$ cat config.mk
export PLATFORM = asap7
export DESIGN_NAME = banco_registradores
export DESIGN_NICKNAME = d
export VERILOG_FILES = /design/src/rtl/banco_registradores_pkg.sv /design/src/rtl/banco_registradores_nucleo.sv /design/src/rtl/banco_registradores.sv
export SDC_FILE = /design/constraint.sdc
export NUM_CORES = 2
export LEC_CHECK = 0
export BUFFER_PORTS_ARGS = -buffer_cell BUFx2_ASAP7_75t_R
export CAP_MARGIN = 40
export CORE_MARGIN = 2
export CORE_UTILIZATION = 51
export CORNER = BC
export DETAILED_ROUTE_END_ITERATION = 10
export GPL_ROUTABILITY_DRIVEN = 1
export HOLD_SLACK_MARGIN = 5.0
export PLACE_DENSITY = 0.8
export SLEW_MARGIN = 20
export SYNTH_ARGS = -nofsm -noshare
export SYNTH_HDL_FRONTEND = slang
export SYNTH_HIERARCHICAL = 1
export SYNTH_MINIMUM_KEEP_SIZE = 0
export SYNTH_SLANG_ARGS = --single-unit
$ cat constraint.sdc
# times in ps, capacitances in fF
create_clock -name clk -period 210 [get_ports clk]
set_input_delay 10.5 -clock clk [delete_from_list [all_inputs] [get_ports clk]]
set_output_delay 10.5 -clock clk [all_outputs]
set_load 5 [all_outputs]
$ cat src/rtl/banco_registradores_pkg.sv
// banco_registradores_pkg
// Constants and types shared by the register file and the ALU.
//   LARGURA  : data width of every register and operand
//   NUM_REGS : number of architectural registers (register 0 is hardwired to 0)
//   END_W    : register address width
//   end_t    : register address type
package banco_registradores_pkg;

  localparam int LARGURA  = 32;
  localparam int NUM_REGS = 32;
  localparam int END_W    = $clog2(NUM_REGS);

  typedef logic [END_W-1:0] end_t;

endpackage

$ cat src/rtl/banco_registradores_nucleo.sv
// registradores_nucleo
// Register storage with two combinational read ports and write-through bypass.
// Ports:
//   clk, reset_n          : clock, asynchronous active-low reset (clears storage)
//   escr_en/end/dado      : writeback port; writes to address 0 are dropped
//   lerA_end, lerB_end    : read addresses
//   operA, operB          : selected operands (0 for address 0, bypassed write
//                           data when the writeback targets the same address)
module registradores_nucleo #(
  parameter int LARGURA  = banco_registradores_pkg::LARGURA,
  parameter int NUM_REGS = banco_registradores_pkg::NUM_REGS
) (
  input  logic                          clk,
  input  logic                          reset_n,
  input  logic                          escr_en,
  input  banco_registradores_pkg::end_t escr_end,
  input  logic [LARGURA-1:0]            escr_dado,
  input  banco_registradores_pkg::end_t lerA_end,
  input  banco_registradores_pkg::end_t lerB_end,
  output logic [LARGURA-1:0]            operA,
  output logic [LARGURA-1:0]            operB
);
  import banco_registradores_pkg::*;

  logic [LARGURA-1:0] regs [NUM_REGS];
  logic               escrita;

  // A write only counts when it targets a real (nonzero) register.
  assign escrita = escr_en && (escr_end != '0);

  // Storage: cleared asynchronously by reset, otherwise written on the rising
  // edge regardless of what the operand stage is doing.
  always_ff @(posedge clk or negedge reset_n) begin
    if (!reset_n) begin
      for (int i = 0; i < NUM_REGS; i++) begin
        regs[i] <= '0;
      end
    end else if (escrita) begin
      regs[escr_end] <= escr_dado;
    end
  end

  // Read muxes: the bypass lets a read see the value being written on the same
  // edge, so a consumer never picks up the stale copy.
  always_comb begin
    operA = regs[lerA_end];
    operB = regs[lerB_end];
    if (lerA_end == '0) begin
      operA = '0;
    end else if (escrita && (escr_end == lerA_end)) begin
      operA = escr_dado;
    end
    if (lerB_end == '0) begin
      operB = '0;
    end else if (escrita && (escr_end == lerB_end)) begin
      operB = escr_dado;
    end
  end

endmodule

$ cat src/rtl/banco_registradores.sv
// banco_registradores
// Register file with a registered operand stage feeding the ALU.
// Ports:
//   clk, reset_n               : clock, asynchronous active-low reset
//   lerA_end, lerB_end         : read addresses (rs, rt)
//   ler_valido                 : decode presents a valid read this cycle
//   stall                      : hold the operand stage
//   flush                      : kill the operand stage (wins over stall)
//   escr_en/escr_end/escr_dado : writeback port
//   entradaA, entradaB         : registered operands for the ALU
//   saida_valida               : entradaA/entradaB hold a valid pair
module banco_registradores #(
  parameter int LARGURA  = banco_registradores_pkg::LARGURA,
  parameter int NUM_REGS = banco_registradores_pkg::NUM_REGS
) (
  input  logic                          clk,
  input  logic                          reset_n,
  input  banco_registradores_pkg::end_t lerA_end,
  input  banco_registradores_pkg::end_t lerB_end,
  input  logic                          ler_valido,
  input  logic                          stall,
  input  logic                          flush,
  input  logic                          escr_en,
  input  banco_registradores_pkg::end_t escr_end,
  input  logic [LARGURA-1:0]            escr_dado,
  output logic [LARGURA-1:0]            entradaA,
  output logic [LARGURA-1:0]            entradaB,
  output logic                          saida_valida
);
  import banco_registradores_pkg::*;

  logic [LARGURA-1:0] operA;
  logic [LARGURA-1:0] operB;
  end_t               endA_q;
  end_t               endB_q;
  logic               refresca;

  registradores_nucleo #(
    .LARGURA  (LARGURA),
    .NUM_REGS (NUM_REGS)
  ) u_nucleo (
    .clk       (clk),
    .reset_n   (reset_n),
    .escr_en   (escr_en),
    .escr_end  (escr_end),
    .escr_dado (escr_dado),
    .lerA_end  (lerA_end),
    .lerB_end  (lerB_end),
    .operA     (operA),
    .operB     (operB)
  );

  // A held valid pair must track writebacks to its own registers; address 0
  // can never match because such writes are not real writes.
  assign refresca = saida_valida && escr_en && (escr_end != '0);

  // Operand stage: flush clears, stall holds (with refresh), otherwise the new
  // read is captured together with its addresses for later refresh.
  always_ff @(posedge clk or negedge reset_n) begin
    if (!reset_n) begin
      entradaA     <= '0;
      entradaB     <= '0;
      saida_valida <= 1'b0;
      endA_q       <= '0;
      endB_q       <= '0;
    end else if (flush) begin
      entradaA     <= '0;
      entradaB     <= '0;
      saida_valida <= 1'b0;
      endA_q       <= '0;
      endB_q       <= '0;
    end else if (stall) begin
      if (refresca && (escr_end == endA_q)) begin
        entradaA <= escr_dado;
      end
      if (refresca && (escr_end == endB_q)) begin
        entradaB <= escr_dado;
      end
    end else begin
      entradaA     <= operA;
      entradaB     <= operB;
      saida_valida <= ler_valido;
      endA_q       <= lerA_end;
      endB_q       <= lerB_end;
    end
  end

endmodule

==> flow_summary.ini <==
[clocking]
max-clock-path-buffers = 3
clk_pin_slew_ps = 25
cts_tree = built
clock_tree.root_cell = BUFx16f_ASAP7_75t_R
clk-insertion-delay-late_ps = 83
cts_made_buffers = 57
clock_sink_count = 1067
htree_num_levels = 2

[floorplanning]
standard_cell_rows = 162
starting_density_of_the_core_pct = 51.3
die_w_um = 47.9
pin_count = 118
floorplan.core_area_um2 = 1920
die-height_um = 47.9
die-area_um2 = 2300

[logic_synthesis]
netlist_instances = 7434
synth_flop_cell = DFFASRHQNx1_ASAP7_75t_R
synth_cell_types = 43
synth_async_sr_flop_share_pct = 100
yosys_warnings = 33
synth-seq-area-share_pct = 41.1
syn-cell-area_um2 = 984
postSynthRegisterBits = 1067
post_synth.cell_area_avg_um2 = 0.132

[run]
drv.max_cap_violation_count = 0

[worst_setup_path]
critical-path-max-stage-delay_ps = 48
critPathSlowestCell = DFFASRHQNx1_ASAP7_75t_R
worstPathMaxFanout = 2
crit_end_element = flop
critical_path.startpoint = u_nucleo/regs[155]
crit_type = reg -> reg
worst_ep_required_time_ps = 281
worst_r2r_path_depth = 10
critical_path_cell_list = BUFx3, NAND2x1, OA211x2, OR3x1, AND3x1, OR4x1, OA21x2, NAND2x1, AOI21x1, AO21x2
crit-reg2reg-launch = u_nucleo/regs[155]
setup.worst_path.end = entradaA[27]
critPathArrivalTime_ps = 305
crit_top_cell = NAND2x1_ASAP7_75t_R
reg2reg_slack_ps = -24
worstSetupStartpointType = flop
worst_r2r_endpoint = entradaA[27]

[min_path]
worstHoldPathType = in -> reg

[pwr]
power.leakage_uw = 0.650
p_total_uw = 28800
power_density_nw_per_um2 = 24300
vdd_ir_drop_max_mv = 12.6

[sta]
final_period_minus_worst_setup_slack_ps = 234
timing.slew.headroom_pct = 58.2
final_hold_viol_count = 0
setup_repair_after_global_routing_missed_its_margin = true
setup_viol_count_final = 63
final_max_slew_viol_count = 0
finalClockSkew_ps = 11.9
max_slew.worst_pin.slew_ps = 134
final.setup.tns_ps = -575
achievable-frequency_mhz = 4280
finalCritPeriodShare_pct = 111
post_route_worst_setup_slack_ps = -23.7

[global_route]
gr-total-overflow = 0
grt_pass1_wl_um = 48000
grt_use_total_pct = 17.1
number_of_global_route_vias_before_repair = 74096
pin_count_of_the_biggest_net_entering_global_routing = 81

[finish]
antenna_cells_inserted = 0
post_route_cells_drive_above_1_share_pct = 33.6
area.growth.synth_to_final_pct = 20.4
num-fill-cells = 8735
most_common_library_cell_in_the_layout_ignoring_fill_and_taps = AO21x1_ASAP7_75t_R
mostFrequentLayoutCells = AO21x1_ASAP7_75t_R (1343), DFFASRHQNx1_ASAP7_75t_R (1067), TIEHIx1_ASAP7_75t_R (1067), NOR2x1_ASAP7_75t_R (1050), BUFx3_ASAP7_75t_R (1042)
finalNetCount = 9575

[outcome]
run_status = finished, violations left
violations = negative setup slack

[detailed_routing]
route.layer.m2.wl_um = 8400
m3WireLength_um = 16000
maxUsedRoutingLayer = M7
wire_per_inst_um = 3.45
via_per_inst = 8.71
wirelength_um = 34400
m4_layer_wire_length_in_the_routed_design_um = 7880
dr.first_iter.drc_count = 3191
drt_drc_violations_left = 0
antenna_left = 0
first_pass_iters = 6
num_vias = 86900

[placement]
gp_routability_congestion = 0.673
hpwl_um = 23700
numPortBuffers = 117
[cells by family (layout without fill, tap and decap cells)]
group	count (synthesis)	in the layout	synth area share [%]
DFF	1067	1067	41.1
AOI/OAI and AO/OA	2656	2656	28.3
and+or+nand+nor	2485	2485	22.4
xor gates and xnor gates	20	20	0.333
other	2	1067	0.00889
buffers and inverters	1204	2273	7.85
[worst max-delay path: cells and delay by family (launching register included)]
kind,cells,cell delay (ps)
AO/OA/AOI/OAI,4,75
flip-flops,1,48
AND/OR/NAND/NOR,5,79
buffers and inverters,1,17
[per-stage QoR]
| step | setup WS, ps | std cells | hold WS (ps) | instance area (µm²) | util (%) |
|---|---|---|---|---|---|
| after floorplan | -0.361 | 8499 | -6.40 | 1040 | - |
| after global placement | -67.2 | 9511 | 16.7 | 1120 | 58.6 |
| after detailed placement | -67.1 | 9511 | 15.8 | 1120 | 58.6 |
| after CTS | -12.6 | 9948 | 5.04 | 1180 | 61.6 |
| after global routing | -17.8 | 9974 | 13.8 | 1180 | 61.8 |
| final | -23.7 | 9974 | 20.7 | 1180 | 61.8 |
[cell usage after synthesis (all sizes together) (3+ instances only)]
cell | n | area, µm²
XOR2 | 3 | 0.481
OA21 | 173 | 17.7
AOI221 | 7 | 1.43
AND3 | 71 | 6.21
AOI21 | 76 | 8.86
INV | 453 | 19.8
AOI211 | 63 | 11.0
AO21 | 1404 | 124
OAI21 | 57 | 6.65
OA22 | 6 | 0.875
AO221 | 69 | 10.1
OR2 | 105 | 9.19
XNOR2 | 17 | 2.80
OR5 | 16 | 1.90
OA33 | 4 | 0.583
OA211 | 663 | 77.3
AO33 | 11 | 1.60
AND2 | 278 | 24.3
NOR2 | 1063 | 93.6
AO32 | 53 | 6.18
DFFASRHQN | 1067 | 404
NAND2 | 739 | 64.6
OA31 | 19 | 4.16
AO222 | 28 | 4.90
OR3 | 106 | 9.27
OR4 | 94 | 9.59
AND4 | 10 | 1.02
BUF | 751 | 57.4
AOI22 | 20 | 2.92
[final cells by class]
type | instances | area [µm²] | area share [%]
clock buffer | 84 | 29.7 | 2.51
clock inverter | 21 | 2.04 | 0.172
inverter | 453 | 20.0 | 1.69
multi-input combinational | 5161 | 502 | 42.4
sequential | 1067 | 404 | 34.2
tap | 406 | 11.8 | 1.00
tie | 1067 | 46.7 | 3.94
timing repair buffer | 1715 | 167 | 14.1
[repair_timing]
item | CTS | global route
endpoints found under the hold margin | 2122 | 0
endpoints found under the setup margin | 53 | 63
hold buffers | 221 | 0
resized for setup | 11 | 8
cloned | 2 | 2
pin swaps | 150 | 58
setup buffers | 116 | 26
[worst min-delay path by stage]
stage                             start            endpoint  slack, ps  cells past startpoint
after global routing      escr_dado[23]        entradaA[23]         14                      7
after CTS                 escr_dado[31]  u_nucleo/regs[991]          5                      7
after detailed placement        reset_n  u_nucleo/regs[113]         16                      1
after floorplan                 reset_n           endA_q[0]         -6                      0
final                     escr_dado[17]  u_nucleo/regs[945]         21                      7
after global placement          reset_n  u_nucleo/regs[241]         17                      1
[flip-flops by register name (all words and copies together), names as in the netlist]
register,count
saida_valida,1
endB_q,5
entradaB,32
endA_q,5
entradaA,32
u_nucleo/regs,992
[power breakdown]
| group | total (µW) | leakage (µW) | internal, µW | switching, µW |
|---|---|---|---|---|
| sequential | 11000 | 0.128 | 9330 | 1640 |
| clock | 7230 | 0.0318 | 4300 | 2920 |
| combinational | 10600 | 0.490 | 5970 | 4610 |
| total | 28800 | 0.650 | 19600 | 9170 |
[metal layers]
| metal | up-vias | global-route usage (%) |
|---|---|---|
| M1 | 28502 | - |
| M2 | 45999 | 35.5 |
| M3 | 10894 | 33.9 |
| M4 | 1352 | 9.19 |
| M5 | 127 | 5.38 |
| M6 | 26 | 0.750 |
| M7 | - | 0.186 |
Power figures use the tool's default switching activity.
